### config.mk
export PLATFORM = asap7
export DESIGN_NAME = tick_gen_flat
export DESIGN_NICKNAME = d
export VERILOG_FILES = /design/src/rtl/tick_pkg.sv /design/src/rtl/tick_if.sv /design/src/rtl/tick_chan.sv /design/src/rtl/tick_gen.sv /design/src/flat_wrapper.sv
export SDC_FILE = /design/constraint.sdc
export NUM_CORES = 1
export LEC_CHECK = 0
export ABC_CLOCK_PERIOD_IN_PS = 2260
export BUFFER_PORTS_ARGS = -buffer_cell BUFx2_ASAP7_75t_R
export CAP_MARGIN = 20
export CORE_MARGIN = 1
export CORE_UTILIZATION = 50
export CORNER = WC
export CTS_CLUSTER_DIAMETER = 30
export DETAILED_ROUTE_END_ITERATION = 10
export GPL_TIMING_DRIVEN = 1
export PLACE_DENSITY_LB_ADDON = 0.25
export SYNTH_ARGS = -nofsm -noshare
export SYNTH_HDL_FRONTEND = slang
export SYNTH_SLANG_ARGS = --single-unit
### constraint.sdc
# times in ps, capacitances in fF
create_clock -name clk -period 2260 [get_ports clk]
set_input_delay 226 -clock clk [delete_from_list [all_inputs] [get_ports clk]]
set_output_delay 226 -clock clk [all_outputs]
set_load 3 [all_outputs]
### src/rtl/tick_pkg.sv
// tick_pkg: shared command/adjust types and limits for the multi-channel tick generator
package tick_pkg;
  typedef enum logic [1:0] {OP_SET, OP_SLIP, OP_ADVANCE, OP_RESYNC} op_e;
  typedef enum logic [1:0] {ADJ_NONE, ADJ_PLUS, ADJ_MINUS} adj_e;
  localparam int MIN_PERIOD = 2;
  localparam int MIN_PW = 1;
  function automatic int chan_w(input int n);
    return n > 1 ? $clog2(n) : 1;
  endfunction
endpackage

### src/rtl/tick_if.sv
// tick_if: configuration command bus with valid/ready handshake
interface tick_if #(parameter int NCH = 2, parameter int WIDTH = 27, parameter int PW_WIDTH = 8);
  import tick_pkg::*;
  localparam int CW = chan_w(NCH);
  logic cfg_valid;
  logic cfg_ready;
  logic [CW-1:0] cfg_chan;
  op_e cfg_op;
  logic [WIDTH-1:0] cfg_period;
  logic [PW_WIDTH-1:0] cfg_pw;
  modport master (output cfg_valid, cfg_chan, cfg_op, cfg_period, cfg_pw, input cfg_ready);
  modport slave (input cfg_valid, cfg_chan, cfg_op, cfg_period, cfg_pw, output cfg_ready);
endinterface

### src/rtl/tick_chan.sv
// tick_chan: one periodic strobe channel with shadow period, phase adjust, pulse stretcher and toggle
module tick_chan import tick_pkg::*; #(
  parameter int WIDTH = 27,
  parameter int PERIOD_RST = 124502500,
  parameter int PW_WIDTH = 8
) (
  input  logic clk,
  input  logic rst_n,
  input  logic en,
  input  logic cmd,
  input  op_e op,
  input  logic [WIDTH-1:0] period,
  input  logic [PW_WIDTH-1:0] pw_in,
  output logic tick,
  output logic pulse,
  output logic toggle,
  output logic busy
);
  logic [WIDTH-1:0] cnt, p, s;
  logic [PW_WIDTH-1:0] pw, pcnt, pcnt_n;
  logic [WIDTH:0] eff;
  logic fire;
  adj_e adj;
  // period never drops below MIN_PERIOD, so an advance at the floor leaves it unchanged
  always_comb begin
    eff = adj == ADJ_PLUS ? {1'b0, p} + 1'b1 :
          (adj == ADJ_MINUS && p > WIDTH'(MIN_PERIOD)) ? {1'b0, p} - 1'b1 : {1'b0, p};
    fire = en & (({1'b0, cnt} == eff - 1'b1) | (cmd & (op == OP_RESYNC)));
    pcnt_n = !en ? '0 : fire ? pw : pcnt - PW_WIDTH'(pcnt != '0);
  end
  assign busy = adj != ADJ_NONE;
  always_ff @(posedge clk or negedge rst_n) begin
    if (!rst_n) begin
      cnt <= '0;
      p <= WIDTH'(PERIOD_RST);
      s <= WIDTH'(PERIOD_RST);
      pw <= PW_WIDTH'(MIN_PW);
      pcnt <= '0;
      adj <= ADJ_NONE;
      tick <= 1'b0;
      pulse <= 1'b0;
      toggle <= 1'b0;
    end else begin
      cnt <= (fire || !en) ? '0 : cnt + 1'b1;
      tick <= fire;
      pcnt <= pcnt_n;
      pulse <= pcnt_n != '0;
      toggle <= toggle ^ fire;
      if (fire) p <= s;
      // a new adjust accepted on a wrap applies to the period that wrap starts
      adj <= !en ? ADJ_NONE :
             (cmd && op == OP_SLIP) ? ADJ_PLUS :
             (cmd && op == OP_ADVANCE) ? ADJ_MINUS :
             fire ? ADJ_NONE : adj;
      if (cmd && op == OP_SET) begin
        s <= period < WIDTH'(MIN_PERIOD) ? WIDTH'(MIN_PERIOD) : period;
        pw <= pw_in < PW_WIDTH'(MIN_PW) ? PW_WIDTH'(MIN_PW) : pw_in;
      end
    end
  end
endmodule

### src/rtl/tick_gen.sv
// tick_gen: NCH independent programmable tick/pulse/toggle channels gated by PLL lock
module tick_gen import tick_pkg::*; #(
  parameter int NCH = 2,
  parameter int WIDTH = 27,
  parameter int PERIOD_RST = 124502500,
  parameter int PW_WIDTH = 8
) (
  input  logic clk,
  input  logic rst_n,
  input  logic locked,
  tick_if.slave cfg,
  output logic [NCH-1:0] tick,
  output logic [NCH-1:0] pulse,
  output logic [NCH-1:0] toggle
);
  localparam int CW = chan_w(NCH);
  logic [NCH-1:0] busy, hit;
  logic [(1<<CW)-1:0] busy_x;
  // channel numbers beyond NCH read as idle so their commands are accepted and dropped
  always_comb begin
    busy_x = '0;
    busy_x[NCH-1:0] = busy;
  end
  assign cfg.cfg_ready = rst_n & locked &
    !((cfg.cfg_op == OP_SLIP || cfg.cfg_op == OP_ADVANCE) & busy_x[cfg.cfg_chan]);
  genvar i;
  generate
    for (i = 0; i < NCH; i++) begin : g_ch
      assign hit[i] = cfg.cfg_valid & cfg.cfg_ready & (cfg.cfg_chan == CW'(i));
      tick_chan #(.WIDTH(WIDTH), .PERIOD_RST(PERIOD_RST), .PW_WIDTH(PW_WIDTH)) u_chan (
        .clk(clk),
        .rst_n(rst_n),
        .en(locked),
        .cmd(hit[i]),
        .op(cfg.cfg_op),
        .period(cfg.cfg_period),
        .pw_in(cfg.cfg_pw),
        .tick(tick[i]),
        .pulse(pulse[i]),
        .toggle(toggle[i]),
        .busy(busy[i])
      );
    end
  endgenerate
endmodule

### src/flat_wrapper.sv
// flat-port wrapper written by rule: the top's interface ports become plain ports
module tick_gen_flat import tick_pkg::*;
#(
  parameter int NCH = 2,
  parameter int WIDTH = 27,
  parameter int PERIOD_RST = 124502500,
  parameter int PW_WIDTH = 8
)
  (clk, rst_n, locked, tick, pulse, toggle, cfg_cfg_valid, cfg_cfg_chan, cfg_cfg_op, cfg_cfg_period, cfg_cfg_pw, cfg_cfg_ready);
  tick_if #(.NCH(NCH), .WIDTH(WIDTH), .PW_WIDTH(PW_WIDTH)) cfg_i ();
  input  logic clk;
  input  logic rst_n;
  input  logic locked;
  output logic [NCH-1:0] tick;
  output logic [NCH-1:0] pulse;
  output logic [NCH-1:0] toggle;
  input wire logic [$bits(cfg_i.cfg_valid)-1:0] cfg_cfg_valid;
  input wire logic [$bits(cfg_i.cfg_chan)-1:0] cfg_cfg_chan;
  input wire logic [$bits(cfg_i.cfg_op)-1:0] cfg_cfg_op;
  input wire logic [$bits(cfg_i.cfg_period)-1:0] cfg_cfg_period;
  input wire logic [$bits(cfg_i.cfg_pw)-1:0] cfg_cfg_pw;
  output wire logic [$bits(cfg_i.cfg_ready)-1:0] cfg_cfg_ready;
  assign cfg_i.cfg_valid = cfg_cfg_valid;
  assign cfg_i.cfg_chan = cfg_cfg_chan;
  assign cfg_i.cfg_op = cfg_cfg_op;
  assign cfg_i.cfg_period = cfg_cfg_period;
  assign cfg_i.cfg_pw = cfg_cfg_pw;
  assign cfg_cfg_ready = cfg_i.cfg_ready;
  tick_gen #(.NCH(NCH), .WIDTH(WIDTH), .PERIOD_RST(PERIOD_RST), .PW_WIDTH(PW_WIDTH)) u_core (.clk(clk), .rst_n(rst_n), .locked(locked), .cfg(cfg_i), .tick(tick), .pulse(pulse), .toggle(toggle));
endmodule
== Yosys cells after proc, flatten, opt, wreduce, memory -nomap -nowiden ==
Cells that the tools add are included.

* Register bits after elaboration: 204

* Mux-type cells: 22
* Reduce and logical (&&, ||, !) cells: 20
* Add/subtract/negate cells: 10
* Equality and inequality tests: 11
* Order comparisons: 5
* Bitwise gates (word level): 15

{| class="wikitable"
|+ Operators with widths
! operator !! count
|-
| $mux W28 || 4
|-
| $mux W27 || 3
|-
| $add A27 B1 Y28 const B || 2
|-
| $eq A27 B28 Y1 || 2
|-
| $sub A27 B1 Y28 const B || 2
|-
| $sub A28 B1 Y28 const B || 2
|-
| $add A27 B1 Y27 const B || 2
|-
| $gt A27 B2 Y1 const B || 2
|-
| $mux W8 || 5
|-
| $reduce_bool A8 Y1 || 4
|-
| $lt A27 B2 Y1 const B || 1
|-
| $mux W2 || 8
|-
| $sub A8 B1 Y8 || 2
|-
| $and A1 B1 Y1 || 10
|-
| $eq A2 B2 Y1 const B || 4
|-
| $logic_and A1 B1 Y1 || 8
|-
| $lt A8 B1 Y1 const B || 1
|-
| $ne A4 B1 Y1 const B || 2
|-
| $eq A2 B1 Y1 const B || 3
|-
| $reduce_bool A2 Y1 || 2
|-
| $logic_or A1 B1 Y1 || 3
|-
| $logic_not A1 Y1 || 2
|-
| $logic_not A2 Y1 || 1
|-
| $lt A1 B2 Y1 const B || 1
|-
| 4 further kinds || 7
|}

== Longest topological paths before layout ==
Gate-level depths: netlist (run 1).

* Depth in word-level cells: 15
* Depth in mapped cells: 22
* Mapped depth without buffers: 16

== Cells and area by module ==
From an unflattened synthesis (run 1), not the netlist that was laid out.

* Cells, all modules: 1,655
* Area total of the unflattened synthesis: 232.143 um^2

{| class="wikitable"
|+ By module, submodules not included
! module !! area each (um^2) !! times used !! cells an instance
|-
| tick_chan || 115.517 || 2 || 822
|-
| tick_gen || 1.108 || 1 || 11
|}

== Worst setup path after synthesis (run 1) ==
No wires, ideal clock.

* Path kind: reg-to-reg
* From: register u_core.g_ch[1].u_chan.p[9]
* To: register u_core.g_ch[1].u_chan.toggle
* Buffers on the path: 3
* Data arrival time: 984.2 ps
* Data required time: 2,221.2 ps
* Cell stages (with the launch flop): 19
* Slack: 1,237.0 ps
* Clock period less this slack: 1,023.0 ps
* Setup time: 38.8 ps
* Path through: DFFASRHQNx1 AND4x2 AND4x2 AOI21x1 OR5x1 AOI211x1 AND5x2 BUFx6f AND4x1 XNOR2x2 AOI21x1 AND5x1 AND5x2 OR2x2 BUFx12f NAND2x2 INVx6 BUFx12f XNOR2x1

* Cells in the longest elaborated chain, start to end: 9

{| class="wikitable"
|+ RTL lines
! what !! RTL line !! source
|-
| from (decl) || tick_chan.sv:19 || <nowiki>logic [WIDTH-1:0] cnt, p, s;</nowiki>
|-
| from (signal assigned) || tick_chan.sv:35 || <nowiki>p <= WIDTH'(PERIOD_RST);</nowiki>
|-
| from (signal assigned) || tick_chan.sv:49 || <nowiki>if (fire) p <= s;</nowiki>
|-
| $gt A27 B2 Y1 || tick_chan.sv:27 || <nowiki>(adj == ADJ_MINUS && p > WIDTH'(MIN_PERIOD)) ? {1'b0, p} - 1'b1 : {1'b0, p};</nowiki>
|-
| $logic_and A1 B1 Y1 || tick_chan.sv:27 ||
|-
| $mux W28 || tick_chan.sv:27 ||
|-
| $mux W28 (*) || tick_chan.sv:26 || <nowiki>eff = adj == ADJ_PLUS ? {1'b0, p} + 1'b1 :</nowiki>
|-
| $sub A28 B1 Y28 (*) || tick_chan.sv:28 || <nowiki>fire = en & (({1'b0, cnt} == eff - 1'b1) | (cmd & (op == OP_RESYNC)));</nowiki>
|-
| $eq A27 B28 Y1 (*) || tick_chan.sv:28 ||
|-
| $or A1 B1 Y1 (*) || tick_chan.sv:28 ||
|-
| $and A1 B1 Y1 (*) || tick_chan.sv:28 ||
|-
| $xor A1 B1 Y1 (*) || tick_chan.sv:48 || <nowiki>toggle <= toggle ^ fire;</nowiki>
|-
| to (signal assigned) || tick_chan.sv:48 ||
|-
| to (decl) || tick_chan.sv:16 || <nowiki>output logic toggle,</nowiki>
|}

Every way passes the cells marked *; elsewhere a longest branch is shown, timed or not.
A chain may end at the register's enable or synchronous reset.

== Worst setup path in the final report (run 1) ==
* From: register u_core.g_ch[0].u_chan.adj[0]
* To: register u_core.g_ch[0].u_chan.p[18]

* Cells in the longest elaborated chain, start to end: 11

{| class="wikitable"
|+ RTL lines
! what !! RTL line !! source
|-
| from (decl) || tick_chan.sv:23 || <nowiki>adj_e adj;</nowiki>
|-
| from (signal assigned) || tick_chan.sv:51 || <nowiki>adj <= !en ? ADJ_NONE :</nowiki>
|-
| parallel branches: the longest is 9 deep, another holds $sub A28 B1 Y28 || -- ||
|-
| $or A1 B1 Y1 (*) || tick_chan.sv:28 ||
|-
| $and A1 B1 Y1 (*) || tick_chan.sv:28 ||
|-
| to (signal assigned) || tick_chan.sv:35 ||
|-
| to (signal assigned) || tick_chan.sv:49 ||
|-
| to (decl) || tick_chan.sv:19 ||
|}

Mark *: on every way between the ends. The select of a mux whose other input is x is not followed.

==> results of run 1 <==
[critical path, stage by stage, from the launching register on]
cell and delay (ps):
DFFASRHQNx1_ASAP7_75t_R 136, INVx1_ASAP7_75t_R 71, NAND2x1_ASAP7_75t_R 139, AND3x1_ASAP7_75t_R 64, OA21x2_ASAP7_75t_R 37, AO22x1_ASAP7_75t_R 47, AND4x1_ASAP7_75t_R 118, AND5x2_ASAP7_75t_R 98
AOI211x1_ASAP7_75t_R 39, OR4x1_ASAP7_75t_R 61, OA211x2_ASAP7_75t_R 55, AND5x1_ASAP7_75t_R 74, NOR2x1_ASAP7_75t_R 93, OR2x2_ASAP7_75t_R 114, INVx3_ASAP7_75t_R 106, NAND2x1_ASAP7_75t_R 42
OA21x2_ASAP7_75t_R 39
[report_power, final]
group | internal (uW) | switching (uW) | leakage (uW) | total, uW
clock | 54.2 | 31.2 | 0.155 | 85.6
combinational | 49.6 | 38.1 | 1.75 | 89.4
sequential | 85.3 | 17.9 | 0.476 | 104
total | 189 | 87.2 | 2.39 | 279
[area by class of cell]
| cell class | count | area (sq um) | share of cell area, % |
|---|---|---|---|
| Multi-Input combinational cell | 1139 | 124.4 | 53.68 |
| Sequential cell | 204 | 77.33 | 33.36 |
| Tie cell | 204 | 8.923 | 3.850 |
| Clock buffer | 51 | 8.194 | 3.535 |
| Tap cell | 152 | 4.432 | 1.912 |
| Timing Repair Buffer | 55 | 4.214 | 1.818 |
| Inverter | 93 | 4.170 | 1.799 |
| Clock inverter | 1 | 0.1021 | 0.04403 |
[how the worst max path moves through the flow]
stage,slack [ps],start,end,cells after the start
final,864,u_core.g_ch[0].u_chan.adj[0]$_DFFE_PN0P_,u_core.g_ch[0].u_chan.p[18]$_DFFE_PN0P_,16
after global routing,807,u_core.g_ch[0].u_chan.adj[0]$_DFFE_PN0P_,u_core.g_ch[0].u_chan.p[18]$_DFFE_PN0P_,16
after CTS,867,u_core.g_ch[0].u_chan.adj[0]$_DFFE_PN0P_,u_core.g_ch[0].u_chan.p[25]$_DFFE_PN1P_,16
after detailed placement,881,u_core.g_ch[0].u_chan.adj[0]$_DFFE_PN0P_,u_core.g_ch[0].u_chan.toggle$_DFF_PN0_,15
after global placement,897,u_core.g_ch[0].u_chan.p[14]$_DFFE_PN1P_,u_core.g_ch[0].u_chan.toggle$_DFF_PN0_,15
after floorplan,1237,u_core.g_ch[1].u_chan.p[9]$_DFFE_PN0P_,u_core.g_ch[1].u_chan.toggle$_DFF_PN0_,18
[registers in the layout (all words and copies together) (netlist names)]
name and count:
u_core.g_ch.u_chan.pcnt 16, u_core.g_ch.u_chan.tick 2, u_core.g_ch.u_chan.s 54, u_core.g_ch.u_chan.pw 16, u_core.g_ch.u_chan.adj 4, u_core.g_ch.u_chan.p 54, u_core.g_ch.u_chan.toggle 2, u_core.g_ch.u_chan.cnt 54
u_core.g_ch.u_chan.pulse 2
[synth_stat cells, types with 58 or more instances]
| cell type | instances |
|---|---|
| BUFx2_ASAP7_75t_R | 74 |
| DFFASRHQNx1_ASAP7_75t_R | 204 |
| AND2x2_ASAP7_75t_R | 73 |
| AND4x1_ASAP7_75t_R | 60 |
| INVx1_ASAP7_75t_R | 91 |
| XNOR2x2_ASAP7_75t_R | 90 |
| NOR2x1_ASAP7_75t_R | 92 |
| OA21x2_ASAP7_75t_R | 58 |
| NAND2x1_ASAP7_75t_R | 118 |
| AND3x1_ASAP7_75t_R | 104 |
| AO21x1_ASAP7_75t_R | 95 |
| OR3x1_ASAP7_75t_R | 77 |
[routing by layer]
metal	track usage, %	wire length (microns)
M3	20.94	2186
M2	25.65	1693
M6	0	0
M4	2.158	451
M7	0	0
M5	1.706	103
[logic make-up after synthesis]
group	share of synthesized area (%)
AND/OR/NAND/NOR	31.10
AO/OA/AOI/OAI	16.42
flip-flops	35.95
buffers and inverters	6.182
XOR/XNOR	10.33
other	0.02033
[through the flow]
stage	instance area [sq um]	hold WS, ps	cells	setup slack [ps]	utilization, %
after floorplan	224.0	83.14	1742	1237	-
after global placement	223.5	86.44	1847	896.6	52.66
after detailed placement	223.5	87.67	1847	881.3	52.66
after CTS	231.8	84.28	1899	867.3	54.62
after global routing	231.8	75.97	1899	806.7	54.62
final	231.8	84.30	1899	863.6	54.62
==> impl_metrics.yaml, run 1 <==
run_status:
  status: "finished clean"
placement:
  port_buffers: 48
  finalWeightedCongestion: 0.6242
  hpwl_reported_at_the_end_of_detailed_placement_mm: 3.376
synth:
  post_synth.cell_area_avg_sq_um: 0.1398
  yosysSeqAreaShare_pct: 35.95
  synth_cell_type_count: 47
  synth_area_leader_cell: "DFFASRHQNx1_ASAP7_75t_R"
  synth_cells: 1539
  synth-async-reset-ratio_pct: 100.0
  synth.top_cells.by_area: "DFFASRHQNx1_ASAP7_75t_R 36%, XNOR2x2_ASAP7_75t_R 6.7%, NAND2x1_ASAP7_75t_R 4.8%, AND3x1_ASAP7_75t_R 4.2%, AO21x1_ASAP7_75t_R 3.9%"
  synth_top_flop_cell: "DFFASRHQNx1_ASAP7_75t_R"
  synthesized_cell_area_sq_um: 215.1
  synth-seq-cells: 204
  synthesis.yosys.warnings: 1
  area_share_of_the_largest_cell_type_after_synthesis_pct: 35.95
routing:
  detail_route.iter0.violations: 445
  detail_route.wl_per_cell_microns: 2.335
  vias: 15170
  routed_wire_length_mm: 4.434
  drt-pass1-iter-count: 4
  number_of_vias_per_cell_after_detailed_routing: 7.989
  route.detailed.drc: 0
  ant_nets: 0
finish:
  area_delta_synth_final_pct: 7.761
  final_nets: 1767
  fraction_of_layout_cells_with_a_size_suffix_above_1_pct: 26.96
  layout_common_cells: "204 x DFFASRHQNx1_ASAP7_75t_R, 204 x TIEHIx1_ASAP7_75t_R, 118 x NAND2x1_ASAP7_75t_R"
  n_antenna_cell: 0
  fillCellCount: 2273
clock_tree:
  clk_pin_slew_worst_paths_ps: 23
  ctsHtreeMaxLevel: 1
  cts_root_cell: "BUFx4_ASAP7_75t_R"
  worstSkewPairLatency_ps: 153
  tritoncts: "done"
  cts_buf_count: 28
  cts_sinks: 204
  post-cts-setup-buffers: 0
  maximum_buffer_depth_of_the_clock_tree: 3
  cts_resized: 0
  postCtsHoldBufs: 0
global_routing:
  grt_first_pass_wirelength_mm: 7.021
  globalRouteTotalUtil_pct: 10.32
  first_global_vias: 13650
  grt_start_max_net_pins: 72
  gr-total-overflow: 0
timing:
  timing.final.hold_violations: 0
  max_freq_ghz: 0.7161
  setup_violations: 0
  post-route-period-util_pct: 61.79
  maxSlewHeadroom_pct: 19.11
  timing.final.crit_period_ps: 1396
  final_max_tran_viols: 0
  fin_worst_skew_ps: 16.65
  timing_worst_slew_pin_value_ps: 258.8
  fin_setup_tns_ps: 0
  grt_setup_unrepaired: "false"
floorplanning:
  initial_utilization_pct: 50.68
  chipHeight_microns: 22.74
  chipWidth_microns: 22.74
  ios: 49
  core-area_sq_um: 424.4
  die_area_sq_um: 517.2
  placement_rows: 76
critical_path:
  critPathKind: "flop to flop"
  r2r-end: "u_core.g_ch[0].u_chan.p[18]$_DFFE_PN0P_"
  ff2ff_setup_slack_ps: 864
  crit-reg2reg-launch: "u_core.g_ch[0].u_chan.adj[0]$_DFFE_PN0P_"
  cp-end-kind: "flop"
  required_ps: 2372
  critical_path_fanout_max: 41
  worst_ep_arrival_time_ps: 1508
  ff2ff_path_depth: 16
  setup.worst_path.start_class: "flop"
power:
  pwr_density_cell_nw_per_um2: 1202
  finalPower_uw: 278.7
  peakVddDrop_v: 0.0005587
  power_leakage_uw: 2.385
worst_hold_path:
  holdCritPathClass: "input port to async pin"
job:
  max_cap_violations: 0
Power figures use the tool's default switching activity.
==> inputs of run 2 (changes only) <==
--- a/config.mk
+++ b/config.mk
@@ -5,7 +5,7 @@
 export SDC_FILE = /design/constraint.sdc
 export NUM_CORES = 1
 export LEC_CHECK = 0
-export ABC_CLOCK_PERIOD_IN_PS = 2260
+export ABC_CLOCK_PERIOD_IN_PS = 1240
 export BUFFER_PORTS_ARGS = -buffer_cell BUFx2_ASAP7_75t_R
 export CAP_MARGIN = 20
 export CORE_MARGIN = 1
==> constraint.sdc (replaced) <==
# times in ps, capacitances in fF
create_clock -name clk -period 1240 [get_ports clk]
set_input_delay 124 -clock clk [delete_from_list [all_inputs] [get_ports clk]]
set_output_delay 124 -clock clk [all_outputs]
set_load 3 [all_outputs]
==> run 2 against run 1 <==
Net effect:
- combinational power grew 86%
- critical path type unchanged
- register-to-register slack lost 790 ps
- hold slack lost 72 ps
- count of clock-buffer cells in the layout shrank 6
- worst setup slack lost 790 ps
- non-clock buffer count grew 45
==> impl_metrics.yaml, run 2 (synthesized netlist as in run 1, its figures left out) <==
finish:
  area_delta_synth_final_pct: 9.103
  fraction_of_layout_cells_with_a_size_suffix_above_1_pct: 28.79
  layout_top_registers: "u_core.g_ch.u_chan.cnt: 54 flops, u_core.g_ch.u_chan.p: 54 flops, u_core.g_ch.u_chan.s: 54 flops"
  n_antenna_cell: 0
  layout_common_cells: "204 x DFFASRHQNx1_ASAP7_75t_R, 204 x TIEHIx1_ASAP7_75t_R, 118 x NAND2x1_ASAP7_75t_R"
  final_standard_cell_area_without_fillers_sq_um: 234.7
  fillCellCount: 2273
  final_nets: 1812
timing:
  max_freq_ghz: 0.8553
  maxSlewHeadroom_pct: 15.15
  setup_violations: 0
  timing_worst_slew_pin_value_ps: 271.5
  timing.final.hold_violations: 0
  fin_worst_skew_ps: 17.82
  fin_setup_tns_ps: 0
  final_max_tran_viols: 0
  post-route-period-util_pct: 94.29
  timing.final.crit_period_ps: 1169
  grt_setup_unrepaired: "false"
critical_path:
  required_ps: 1355
  crit_chain: "INVx1 -> NAND2x1 -> AOI21x1 -> OR5x1 -> AOI211x1 -> AND5x2 -> AND3x2 -> AND4x1 -> AO22x1 -> XNOR2x1 -> AND5x2 -> OR2x2 -> NAND2x2 -> INVx6 -> OA21x2"
  critical-path-max-stage-delay_ps: 127
  slowest_stage: "DFFASRHQNx1_ASAP7_75t_R"
  r2r-end: "u_core.g_ch[1].u_chan.p[22]$_DFFE_PN1P_"
  ff2ff_path_depth: 15
  cp-end-kind: "flop"
  ff2ff_setup_slack_ps: 71
  path_delay_family: "simple AND/OR/NAND/NOR gates"
  crit-reg2reg-launch: "u_core.g_ch[1].u_chan.adj[1]$_DFFE_PN0P_"
  path_buf_inv: 2
  critPathKind: "flop to flop"
  critical_path.most_common_cell: "AND5x2_ASAP7_75t_R"
  worst_ep_arrival_time_ps: 1284
  critical_path_fanout_max: 41
  setup.worst_path.start_class: "flop"
routing:
  route.detailed.drc: 0
  top_layer_used: "M6"
  detail_route.wl_per_cell_microns: 2.280
  drt-pass1-iter-count: 6
  vias: 15290
  routed-wl-m4_microns: 489
  drt-m2-wl_mm: 1.705
  detail_route.iter0.violations: 368
  routed_wire_length_mm: 4.433
  m3WireLength_mm: 2.170
  ant_nets: 0
  number_of_vias_per_cell_after_detailed_routing: 7.864
global_routing:
  gr-total-overflow: 0
  grt_start_max_net_pins: 74
  globalRouteTotalUtil_pct: 10.27
  first_global_vias: 13590
  grt_first_pass_wirelength_mm: 6.963
floorplanning:
  die_area_sq_um: 517.2
  chipHeight_microns: 22.74
  chipWidth_microns: 22.74
  placement_rows: 76
  core-area_sq_um: 424.4
  ios: 49
  initial_utilization_pct: 50.68
worst_hold_path:
  hold-path-endpoint: "u_core.g_ch[0].u_chan.s[17]$_DFFE_PN1P_"
  holdCritPathClass: "input port to flop"
  hold_depth: 2
  timing.hold.worst.start: "cfg_cfg_period[17]"
placement:
  placedInstanceArea_sq_um: 225.1
  hpwl_reported_at_the_end_of_detailed_placement_mm: 3.395
  port_buffers: 48
  finalWeightedCongestion: 0.6123
power:
  p_clk_share_pct: 29.8
  power.switching_uw: 160.2
  peakVddDrop_v: 0.0009414
  finalPower_uw: 500.3
  power_frac_comb_pct: 33.1
  intPower_uw: 337.6
  pwr_density_cell_nw_per_um2: 2132
  power_leakage_uw: 2.437
  seq_power_share_pct: 37.1
  power_switching_share_pct: 32.02
clock_tree:
  ctsHtreeMaxLevel: 1
  cts_buf_count: 28
  cts_root_cell: "BUFx4_ASAP7_75t_R"
  maximum_buffer_depth_of_the_clock_tree: 3
  cts_resized: 0
  clk_pin_slew_worst_paths_ps: 23
  tritoncts: "done"
  cts_sinks: 204
  worstSkewPairLatency_ps: 154
job:
  max_cap_violations: 0
run_status:
  status: "finished clean"
==> run 2: cell types whose count changed in the layout (fill, tap and decap cells not counted), sizes merged <==
| cell | before | now |
|---|---|---|
| INV | 94 | 100 |
| BUF | 106 | 145 |
==> run 2: worst register-to-register path: cells and delay by family (launching register included) <==
family	cells	stage delay, ps
and+or+nand+nor	8	615
xor gates and xnor gates	1	37
DFF	1	127
AOI/OAI and AO/OA	4	234
buffers and inverters	2	123
==> run 2: worst max-delay path by stage <==
| stage | cells past startpoint | from | slack [ps] | endpoint |
|---|---|---|---|---|
| 6_report | 15 | u_core.g_ch[1].u_chan.adj[1]$_DFFE_PN0P_ | 71 | u_core.g_ch[1].u_chan.p[22]$_DFFE_PN1P_ |
| 5_1_grt | 15 | u_core.g_ch[1].u_chan.adj[1]$_DFFE_PN0P_ | 36 | u_core.g_ch[1].u_chan.p[21]$_DFFE_PN1P_ |
| 4_1_cts | 15 | u_core.g_ch[1].u_chan.adj[1]$_DFFE_PN0P_ | 79 | u_core.g_ch[1].u_chan.p[22]$_DFFE_PN1P_ |
| 3_5_place_dp | 15 | u_core.g_ch[1].u_chan.adj[1]$_DFFE_PN0P_ | 87 | u_core.g_ch[1].u_chan.p[16]$_DFFE_PN1P_ |
| 3_3_place_gp | 15 | u_core.g_ch[1].u_chan.adj[1]$_DFFE_PN0P_ | 105 | u_core.g_ch[1].u_chan.p[21]$_DFFE_PN1P_ |
| 2_1_floorplan | 18 | u_core.g_ch[1].u_chan.p[9]$_DFFE_PN0P_ | 217 | u_core.g_ch[1].u_chan.toggle$_DFF_PN0_ |
==> run 2: power by group through the flow <==
| stage | registers, uW | clock network (uW) | logic (uW) |
|---|---|---|---|
| 6_report | 185 | 149 | 166 |
| 5_1_grt | 188 | 157 | 173 |
| 4_1_cts | 185 | 151 | 164 |
| 3_5_place_dp | 188 | 0 | 163 |
| 3_3_place_gp | 187 | 0 | 162 |
| 2_1_floorplan | 178 | 0 | 156 |
==> run 2: per-stage QoR <==
stage | hold WS, ps | setup slack [ps] | util (%) | std cells
3_5_place_dp | 87.62 | 87.27 | 53.03 | 1868
2_1_floorplan | 81.16 | 217.0 | - | 1742
5_1_grt | 0.1814 | 36.38 | 55.30 | 1944
6_report | 12.37 | 70.85 | 55.30 | 1944
4_1_cts | 0.4556 | 79.44 | 54.99 | 1926
3_3_place_gp | 87.68 | 105.4 | 53.03 | 1868
==> run 2: timing repair <==
action | CTS | global route
endpoints found under the hold margin | 51 | 20
hold buffers | 6 | 18
setup buffers | 0 | 0
==> run 2: area by class of cell <==
cell class,count,area [sq um],area share [%]
multi-input combinational,1139,124.4,53.02
clock inverter,7,0.5540,0.2361
tie,204,8.923,3.802
sequential,204,77.33,32.95
timing repair buffer,100,7.523,3.206
tap,152,4.432,1.889
clock buffer,45,7.319,3.119
inverter,93,4.170,1.777
==> run 2: layer usage <==
| layer | vias up | global-route usage (%) |
|---|---|---|
| M7 | - | 0 |
| M5 | 2 | 1.470 |
| M6 | 0 | 0 |
| M4 | 68 | 2.491 |
| M2 | 8610 | 25.97 |
| M1 | 5679 | - |
| M3 | 929 | 20.39 |
